File: src/rtl/branch_resolve_unit.sv
// Branch/jump resolution stage: turns SUB flags plus branch metadata into a registered
// taken/target/mispredict result behind a valid/ready handshake. Optional macro: BRU_PERF_CNT_EN.
module branch_resolve_unit #(
  parameter int size = 32
) (
  input  logic            clk,
  input  logic            reset,
  input  logic            flush,
  input  logic            in_valid,
  output logic            in_ready,
  input  logic            is_branch,
  input  logic            is_jump,
  input  logic [2:0]      funct3,
  input  logic            flag_C,
  input  logic            flag_V,
  input  logic            flag_Z,
  input  logic            flag_N,
  input  logic [size-1:0] pc,
  input  logic [size-1:0] target_in,
  input  logic            pred_taken,
  output logic            out_valid,
  input  logic            out_ready,
  output logic            taken,
  output logic [size-1:0] target,
  output logic            mispredict,
  output logic            illegal
`ifdef BRU_PERF_CNT_EN
  ,
  output logic [31:0]     branch_count,
  output logic [31:0]     mispredict_count
`endif
);

  // state | meaning
  // EMPTY | no result held, outputs not valid
  // FULL  | result held on the registered outputs until out_ready or flush
  typedef enum logic {EMPTY = 1'b0, FULL = 1'b1} state_t;

  state_t          state, state_nxt;
  logic            capture;
  logic            res_taken;
  logic            res_illegal;
  logic [size-1:0] res_target;
  logic [size-1:0] pc_plus4;

  assign out_valid = (state == FULL);
  assign in_ready  = !out_valid || out_ready;
  assign capture   = in_valid && in_ready && !flush;
  assign pc_plus4  = pc + size'(4);

  always_comb begin
    res_taken   = 1'b0;
    res_illegal = 1'b0;
    if (is_jump) begin
      res_taken = 1'b1;
    end else if (is_branch) begin
      case (funct3)
        3'b000:  res_taken = flag_Z;
        3'b001:  res_taken = !flag_Z;
        3'b100:  res_taken = flag_N ^ flag_V;
        3'b101:  res_taken = !(flag_N ^ flag_V);
        3'b110:  res_taken = !flag_C;
        3'b111:  res_taken = flag_C;
        default: res_illegal = 1'b1;
      endcase
    end
    res_target = res_taken ? target_in : pc_plus4;
  end

  always_comb begin
    state_nxt = state;
    if (flush)
      state_nxt = EMPTY;
    else if (capture)
      state_nxt = FULL;
    else if (state == FULL && out_ready)
      state_nxt = EMPTY;
  end

  always_ff @(posedge clk) begin
    if (reset)
      state <= EMPTY;
    else
      state <= state_nxt;
  end

  always_ff @(posedge clk) begin
    if (reset) begin
      taken      <= 1'b0;
      target     <= '0;
      mispredict <= 1'b0;
      illegal    <= 1'b0;
    end else if (capture) begin
      taken      <= res_taken;
      target     <= res_target;
      mispredict <= res_taken ^ pred_taken;
      illegal    <= res_illegal;
    end
  end

`ifdef BRU_PERF_CNT_EN
  // Counts consumed results only; flush does not clear them.
  logic handshake;
  assign handshake = out_valid && out_ready;

  always_ff @(posedge clk) begin
    if (reset) begin
      branch_count     <= '0;
      mispredict_count <= '0;
    end else if (handshake) begin
      if (branch_count != 32'hFFFF_FFFF)
        branch_count <= branch_count + 32'd1;
      if (mispredict && mispredict_count != 32'hFFFF_FFFF)
        mispredict_count <= mispredict_count + 32'd1;
    end
  end
`endif

endmodule

File: config.mk
export PLATFORM = ihp-sg13g2
export DESIGN_NAME = branch_resolve_unit
export DESIGN_NICKNAME = d
export VERILOG_FILES = /design/src/rtl/branch_resolve_unit.sv
export SDC_FILE = /design/constraint.sdc
export NUM_CORES = 1
export LEC_CHECK = 0
export ABC_CLOCK_PERIOD_IN_PS = 1700
export CELL_PAD_IN_SITES_DETAIL_PLACEMENT = 1
export CELL_PAD_IN_SITES_GLOBAL_PLACEMENT = 2
export CORE_MARGIN = 22
export CORE_UTILIZATION = 38
export DETAILED_ROUTE_END_ITERATION = 10
export DONT_BUFFER_PORTS = 1
export PLACE_DENSITY = 0.88
export SLEW_MARGIN = 20
export SYNTH_ARGS = -nofsm -noshare
export SYNTH_HDL_FRONTEND = slang
export SYNTH_SLANG_ARGS = --single-unit
File: constraint.sdc
create_clock -name clk -period 1.7 [get_ports clk]
set_input_delay 0.17 -clock clk [delete_from_list [all_inputs] [get_ports clk]]
set_output_delay 0.17 -clock clk [all_outputs]
set_load 0.03 [all_outputs]
==> impl_metrics.py, run 1 <==
metrics = {
    "run_status": {
        "outcome": "completed",
    },
    "cts": {
        "cts_resized": 0,
        "cts_buffer_depth": 2,
        "clk_pin_slew_ns": 0.04,
        "cts_setup_buffers": 0,
        "cts_hold_buf": 3,
        "clock_latency_ns": 0.23,
        "root_buffer": "buf_4",
        "cts_tree": "done",
        "cts_sinks": 36,
        "cts_made_buffers": 9,
        "htree_levels": 3,
    },
    "floorplan": {
        "num_rows": 28,
        "die-area_sq_mm": 0.0234,
        "die_h_um": 153,
        "io_pins": 116,
        "start_util": 0.392,
        "die_w_um": 153,
        "core_sq_mm": 0.0115,
        "nWellTaps": 0,
    },
    "power": {
        "p_per_area_mw_per_mm2": 381,
        "leakage_nw": 390,
        "swShare": 0.210,
        "total_power_mw": 1.89,
        "p_comb_frac": 0.102,
        "pwr-share-seq": 0.676,
        "p_int_mw": 1.49,
        "p_clk_frac": 0.222,
        "vdd_ir_drop_max_v": 0.00307,
        "p_sw_mw": 0.397,
    },
    "grt": {
        "grt_pass1_vias": 2397,
        "grt_pass1_wl_um": 18200,
        "track_usage": 0.0720,
        "grt_max_degree": 15,
        "antenna_found_initial": 0,
        "grt_overflow_total": 0,
    },
    "setup_path": {
        "r2r-end": "target[23]$_SDFFE_PP0P_",
        "path_class": "flop to flop",
        "crit_arrival_ns": 1.51,
        "rr_startpoint": "out_valid$_SDFFE_PP0P_",
        "r2r_cells": 7,
        "required_ns": 1.80,
        "cp_max_fo": 7,
        "start_kind": "flop",
        "rrSetupSlack_ns": 0.28,
        "endpoint_kind": "flop",
    },
    "cells_and_area": {
        "drive_gt1_frac": 0.0523,
        "layout.nets": 440,
        "final_cell_area_sq_mm": 0.00495,
        "diodes": 0,
        "final_cell_mix": "45 x o21ai_1, 36 x dfrbpq_1, 36 x tiehi",
        "area_delta_synth_final_pct": 9.30,
        "final.fill_count": 859,
        "final_common_cell": "o21ai_1",
    },
    "place": {
        "placed_area_sq_mm": 0.00474,
        "port_buffers": 0,
        "dp_hpwl_um": 10400,
        "gp_congestion": 0.542,
        "dp_slack_ns": 0.232,
    },
    "detailed_routing": {
        "drc": 0,
        "drt_iter0_markers": 76,
        "routedWlPerCell_um": 33.7,
        "vias_per_cell": 6.15,
        "ant_nets": 0,
        "via_count": 2233,
        "drt_pass1_iterations": 4,
        "wirelength_um": 12200,
    },
    "logic_synthesis": {
        "syn-cell-area_sq_mm": 0.00453,
        "yosys_warnings": 1,
        "ys_seq_area_frac": 0.390,
        "ys_seq_elements": 36,
        "avgSynthCellArea_sq_um": 14.7,
        "ys.flop_type": "dfrbpq_1",
        "synth_cell_types": 31,
        "netlist_instances": 308,
    },
    "sta": {
        "whs_ns": 0.0237,
        "worstMarginPinSlew_ns": 0.295,
        "clock_skew_ns": 0.00214,
        "rsz0062_at_grt": "no",
        "finalHoldViolations": 0,
        "setup_viol": 0,
        "drv_fanout": 0,
        "fin_setup_tns_ns": 0,
        "fmax_ghz": 0.705,
        "maxSlewViolCount": 0,
        "period_share": 0.834,
        "relSlewSlack": 0.883,
        "fin_ws_ns": 0.282,
        "min_period_ns": 1.42,
    },
    "flow_run": {
        "drv_cap": 0,
    },
    "min_path": {
        "holdCritStartpoint": "reset",
        "hold_path_depth": 1,
        "min_path_type": "input pin to flop",
        "min_to": "target[31]$_SDFFE_PP0P_",
    },
}
power by group through the flow:
stage / registers [mW] / logic, mW / clock network (mW)
after floorplan: 1.28 / 0.161 / 0
after global placement: 1.29 / 0.183 / 0
after detailed placement: 1.29 / 0.188 / 0
after CTS: 1.28 / 0.193 / 0.435
after global routing: 1.28 / 0.218 / 0.466
final: 1.28 / 0.192 / 0.420
metrics by stage:
stage                     cells  utilization
after floorplan             343            -
after global placement      347        0.411
after detailed placement    347        0.411
after CTS                   363        0.429
after global routing        363        0.429
final                       363        0.429
layout make-up:
type                       count  area (sq um)  area share
clock buffer                   9           131      0.0264
timing repair buffer          24           216      0.0437
tie                           36           261      0.0528
inverter                      21           114      0.0231
sequential                    36          1760       0.357
clock inverter                 4          21.8     0.00440
multi-input combinational    233          2440       0.493
cells in the mapped netlist, types with 7 or more instances:
cell type   n  area, sq um
o21ai_1    45          408
dfrbpq_1   36         1760
nor2_1     26          189
nand2_1    24          174
inv_1      21          114
nand3_1    18          163
xnor2_1    18          261
xor2_1     13          189
a21oi_1    11         99.8
a22oi_1    10          108
buf_1      10         72.6
mux2_1     10          181
and3_1      9          114
nand4_1     9         98.0
nor2b_1     9         81.6
and2_1      7         63.5
sequential cells by signal, summed over array words and instances, names as in the netlist:
signal	count
target	32
illegal	1
mispredict	1
out_valid	1
taken	1
layer usage:
layer	up-vias	GRT usage	wire, um
Metal2	1039	0.187	6840
Metal3	27	0.110	5270
Metal1	1167	-	-
Metal4	0	0	105
Metal5	-	0	0
worst max-delay path by stage:
stage / from / slack [ns] / cells past startpoint / endpoint
5_1_grt: out_valid$_SDFFE_PP0P_ / 0.12 / 7 / target[23]$_SDFFE_PP0P_
3_3_place_gp: pc[5] / 0.28 / 7 / target[18]$_SDFFE_PP0P_
3_5_place_dp: is_branch / 0.23 / 7 / target[11]$_SDFFE_PP0P_
2_1_floorplan: is_branch / 0.44 / 8 / target[11]$_SDFFE_PP0P_
4_1_cts: out_valid$_SDFFE_PP0P_ / 0.26 / 7 / target[23]$_SDFFE_PP0P_
6_report: out_valid$_SDFFE_PP0P_ / 0.28 / 7 / target[23]$_SDFFE_PP0P_
logic make-up (layout without fill, tap and decap cells):
logic type | Yosys count | in the layout | share of synthesized area
buffers and inverters | 38 | 58 | 0.0698
AO/OA/AOI/OAI | 70 | 70 | 0.149
AND/OR/NAND/NOR | 122 | 122 | 0.251
other | 1 | 36 | 0.00160
XOR/XNOR | 31 | 31 | 0.0994
flip-flops | 36 | 36 | 0.390
multiplexers | 10 | 10 | 0.0401
critical path, cell delays in order, from the launching register on:
cell	delay, ns
dfrbpq_1	0.25
nor2b_1	0.13
inv_1	0.05
nand3b_1	0.23
nor2_1	0.12
buf_1	0.19
nand2_2	0.18
o21ai_1	0.12
(Power assumes the default switching activity.)
==> run 2, diff against run 1 <==
Settings changed: ABC_CLOCK_PERIOD_IN_PS 1700 to 1300, CORE_UTILIZATION 38 to 34, PLACE_DENSITY 0.88 to 0.83.
Clock period 1.7 ns to 1.3 ns, I/O delays scaled along.
==> impl_metrics.py, run 2 (same netlist as run 1, synthesis figures left out) <==
metrics = {
    "grt": {
        "grt_max_degree": 13,
        "track_usage": 0.0666,
        "grt_overflow_total": 0,
        "grt_pass1_vias": 2405,
        "antenna_found_initial": 0,
        "grt_pass1_wl_um": 18300,
    },
    "place": {
        "gp_congestion": 0.547,
        "port_buffers": 0,
        "dp_hpwl_um": 10700,
    },
    "power": {
        "vdd_ir_drop_max_v": 0.00354,
        "p_per_area_mw_per_mm2": 488,
        "leakage_nw": 479,
        "total_power_mw": 2.48,
    },
    "cts": {
        "root_buffer": "buf_4",
        "cts_buffer_depth": 2,
        "cts_tree": "done",
        "clock_latency_ns": 0.23,
        "cts_setup_buffers": 0,
        "htree_levels": 3,
        "clk_pin_slew_ns": 0.05,
        "cts_made_buffers": 9,
        "cts_sinks": 36,
    },
    "flow_run": {
        "drv_cap": 0,
    },
    "floorplan": {
        "die_h_um": 159,
        "num_rows": 30,
        "start_util": 0.346,
        "core_sq_mm": 0.0131,
        "die-area_sq_mm": 0.0254,
        "nWellTaps": 0,
        "die_w_um": 159,
        "io_pins": 116,
    },
    "detailed_routing": {
        "wirelength_um": 12500,
        "drc": 0,
        "vias_per_cell": 6.05,
        "routedWlPerCell_um": 33.2,
        "via_count": 2282,
        "drt_iter0_markers": 94,
        "drt_pass1_iterations": 4,
        "ant_nets": 0,
    },
    "setup_path": {
        "rrSetupSlack_ns": 0.16,
        "required_ns": 1.40,
        "worst_path_max_delay_cell": "dfrbpq_1",
        "endpoint_kind": "flop",
        "crit_cells": 7,
        "crit_buf_inv": 3,
        "cpMostUsedCell": "buf_2",
        "max_stage_delay_ns": 0.18,
        "r2r_cells": 7,
        "cp_cell_sequence": "nor2b_1 -> inv_1 -> nand3b_1 -> buf_2 -> buf_2 -> a22oi_1 -> o21ai_1",
        "start_kind": "flop",
        "path_class": "flop to flop",
        "critical_path.top_delay_family": "buffers and inverters",
        "crit_arrival_ns": 1.23,
        "cp_max_fo": 8,
    },
    "cells_and_area": {
        "diodes": 0,
        "final_common_cell": "o21ai_1",
        "final.fill_count": 962,
        "multi_input_area_sq_mm": 0.00245,
        "layout.nets": 454,
        "regMostFlops": "target",
        "largest_register_ffs": 32,
        "area_delta_synth_final_pct": 12.5,
        "final_cell_mix": "45 x o21ai_1, 36 x dfrbpq_1, 36 x tiehi",
        "area.sequential_sq_mm": 0.00176,
        "drive_gt1_frac": 0.0637,
    },
    "min_path": {
        "hold_path_depth": 2,
        "min_path_type": "input pin to flop",
    },
    "sta": {
        "worstMarginPinSlew_ns": 0.208,
        "fmax_ghz": 0.880,
        "whs_ns": 0.0186,
        "clock_skew_ns": 0.00638,
        "min_period_ns": 1.14,
        "drv_fanout": 0,
        "finalHoldViolations": 0,
        "period_share": 0.874,
        "relSlewSlack": 0.917,
        "rsz0062_at_grt": "no",
        "maxSlewViolCount": 0,
        "setup_viol": 0,
    },
    "run_status": {
        "outcome": "completed",
    },
}
-- run 2: cell count changes in the layout (fill, tap and decap cells not counted), sizes merged --
cell | previous run | this run
buf | 30 | 44
-- run 2: metal layers --
layer | vias to the layer above | global-route usage | wire, um | share of wire
Metal1 | 1191 | - | - | -
Metal2 | 1065 | 0.169 | 6690 | 0.53
Metal3 | 26 | 0.105 | 5620 | 0.45
Metal4 | 0 | 0 | 196 | 0.016
Metal5 | - | 0 | 0 | 0
-- run 2: what timing repair did --
| action | in CTS | in global routing |
|---|---|---|
| hold buffers | 3 | 0 |
| setup endpoints to repair | 0 | 9 |
| endpoints found under the hold margin | 5 | 0 |
| resized for setup | 0 | 3 |
-- run 2: area by class of cell --
cell class | instances | area share
Multi-Input combinational cell | 233 | 0.481
Sequential cell | 36 | 0.347
Timing Repair Buffer | 38 | 0.0692
Tie cell | 36 | 0.0513
Clock buffer | 9 | 0.0257
Inverter | 21 | 0.0225
Clock inverter | 4 | 0.00428
-- run 2: report_power, final --
part,switching (mW),internal [mW]
sequential,0.0902,1.58
clock,0.284,0.263
combinational,0.149,0.121
total,0.523,1.96
-- run 2: path summary, 6_finish.rpt --
path,startpoint,end
setup / recovery,out_valid$_SDFFE_PP0P_,target[31]$_SDFFE_PP0P_
hold / removal,pc[26],target[26]$_SDFFE_PP0P_
setup reg to reg,out_valid$_SDFFE_PP0P_,target[31]$_SDFFE_PP0P_
hold reg to reg,target[3]$_SDFFE_PP0P_,target[3]$_SDFFE_PP0P_
-- run 2: metrics by stage --
| step | instance area (sq um) | worst slack, ns | instances | utilization | setup TNS, ns |
|---|---|---|---|---|---|
| final | 5090 | 0.163 | 377 | 0.390 | 0 |
| after global routing | 5090 | 0.0347 | 377 | 0.390 | 0 |
| after CTS | 5080 | 0.111 | 377 | 0.389 | 0 |
| after detailed placement | 4880 | -0.0443 | 361 | 0.373 | -0.0443 |
| after global placement | 4880 | 0.0387 | 361 | 0.373 | 0 |
| after floorplan | 4780 | 0.0399 | 343 | - | 0 |
==> run 3, diff against run 2 <==
Settings changed: MAX_ROUTING_LAYER set to Metal4, TNS_END_PERCENT set to 10.
==> impl_metrics.py, run 3 (same netlist as run 1, synthesis figures left out) <==
metrics = {
    "cts": {
        "cts_made_buffers": 9,
        "clk_pin_slew_ns": 0.04,
        "cts_buffer_depth": 2,
        "cts_setup_buffers": 0,
        "root_buffer": "buf_4",
        "cts_sinks": 36,
        "htree_levels": 3,
        "cts_tree": "done",
        "clock_latency_ns": 0.23,
    },
    "floorplan": {
        "start_util": 0.346,
        "die_h_um": 159,
        "num_rows": 30,
        "die_w_um": 159,
        "die-area_sq_mm": 0.0254,
        "nWellTaps": 0,
        "core_sq_mm": 0.0131,
        "io_pins": 116,
    },
    "sta": {
        "relSlewSlack": 0.918,
        "finalHoldViolations": 0,
        "fmax_ghz": 0.885,
        "drv_fanout": 0,
        "rsz0062_at_grt": "no",
        "clock_skew_ns": 0.00505,
        "whs_ns": 0.0168,
        "worstMarginPinSlew_ns": 0.207,
        "min_period_ns": 1.13,
        "fin_ws_ns": 0.170,
        "setup_viol": 0,
        "period_share": 0.869,
        "maxSlewViolCount": 0,
    },
    "setup_path": {
        "endpoint_kind": "flop",
        "path_class": "flop to flop",
        "cp_max_fo": 8,
        "start_kind": "flop",
        "crit_arrival_ns": 1.23,
        "required_ns": 1.40,
    },
    "detailed_routing": {
        "routedWlPerCell_um": 33.3,
        "vias_per_cell": 6.12,
        "drt_iter0_markers": 88,
        "wl_metal3_um": 5620,
        "top_layer": "Metal4",
        "wl_metal4_um": 130,
        "wirelength_um": 12600,
        "drt_pass1_iterations": 4,
        "wl_metal2_um": 6820,
        "drc": 0,
        "via_count": 2307,
        "ant_nets": 0,
    },
    "run_status": {
        "outcome": "completed",
    },
    "cells_and_area": {
        "regMostFlops": "target",
        "final_cell_area_sq_mm": 0.00509,
        "drive_gt1_frac": 0.0637,
        "final.fill_count": 962,
        "area_delta_synth_final_pct": 12.5,
        "fin_util": 0.390,
        "multi_input_area_sq_mm": 0.00245,
        "final_common_cell": "o21ai_1",
        "final_cell_mix": "45 x o21ai_1, 36 x dfrbpq_1, 36 x tiehi",
        "largest_register_ffs": 32,
        "layout.nets": 454,
        "area.sequential_sq_mm": 0.00176,
        "diodes": 0,
    },
    "place": {
        "gp_congestion": 0.684,
        "placed_area_sq_mm": 0.00488,
        "dp_slack_ns": -0.0443,
        "dp_hpwl_um": 10700,
        "port_buffers": 0,
    },
    "grt": {
        "grt_overflow_total": 0,
        "antenna_found_initial": 0,
        "grt_pass1_vias": 2413,
        "grt_max_degree": 13,
        "track_usage": 0.0927,
        "grt_pass1_wl_um": 18300,
    },
    "power": {
        "total_power_mw": 2.49,
        "p_per_area_mw_per_mm2": 489,
        "leakage_nw": 479,
        "vdd_ir_drop_max_v": 0.00355,
    },
    "flow_run": {
        "drv_cap": 0,
    },
    "min_path": {
        "min_path_type": "input pin to flop",
    },
}
## run 3: cell counts in the layout (fill, tap and decap cells not counted)
Identical to the previous run, type by type.
## run 3: timing repair
| item | 4_1_cts | 5_1_grt |
|---|---|---|
| gates resized for setup | 0 | 3 |
| setup endpoints to repair | 0 | 8 |
| hold buffers | 3 | 0 |
| hold endpoints to repair | 5 | 0 |
## run 3: worst paths after layout
check | startpoint | to | slack [ns] | cells past startpoint
worst max-delay path | out_valid$_SDFFE_PP0P_ | target[31]$_SDFFE_PP0P_ | 0.17 | 7
worst min-delay path | pc[26] | target[26]$_SDFFE_PP0P_ | 0.02 | 2
worst max register to register | out_valid$_SDFFE_PP0P_ | target[31]$_SDFFE_PP0P_ | 0.17 | 7
worst min register to register | target[3]$_SDFFE_PP0P_ | target[3]$_SDFFE_PP0P_ | 0.38 | 2
## run 3: per-stage QoR
step	cells	TNS, ns
finish	377	0
global route	377	0
CTS	377	0
detailed placement	361	-0.0443
global placement	361	0
floorplan	343	0
## run 3: where the power goes
group	switching (mW)	internal (mW)
Sequential	0.0904	1.58
Combinational	0.149	0.121
Clock	0.287	0.263
Total	0.526	1.96
## run 3: final cells by class
| cell class | instances | share of cell area |
|---|---|---|
| multi-input cells | 233 | 0.481 |
| flip-flops and latches | 36 | 0.347 |
| repair buffers | 38 | 0.0692 |
| tie cells | 36 | 0.0513 |
| clock buffers | 9 | 0.0257 |
| inverters | 21 | 0.0225 |
| clock inverters | 4 | 0.00428 |
## run 3: worst max-delay path, stage by stage (launching register included)
cell      delay, ns
dfrbpq_1       0.18
nor2b_1        0.16
inv_1          0.07
nand3b_1       0.08
buf_2          0.15
buf_2          0.15
a22oi_1        0.10
o21ai_1        0.10
## run 3: metal layers
layer   global-route usage  vias to the layer above
Metal3               0.105                       25
Metal1                   -                     1191
Metal4                   0                        0
Metal2               0.169                     1091
Metal5                   -                        -
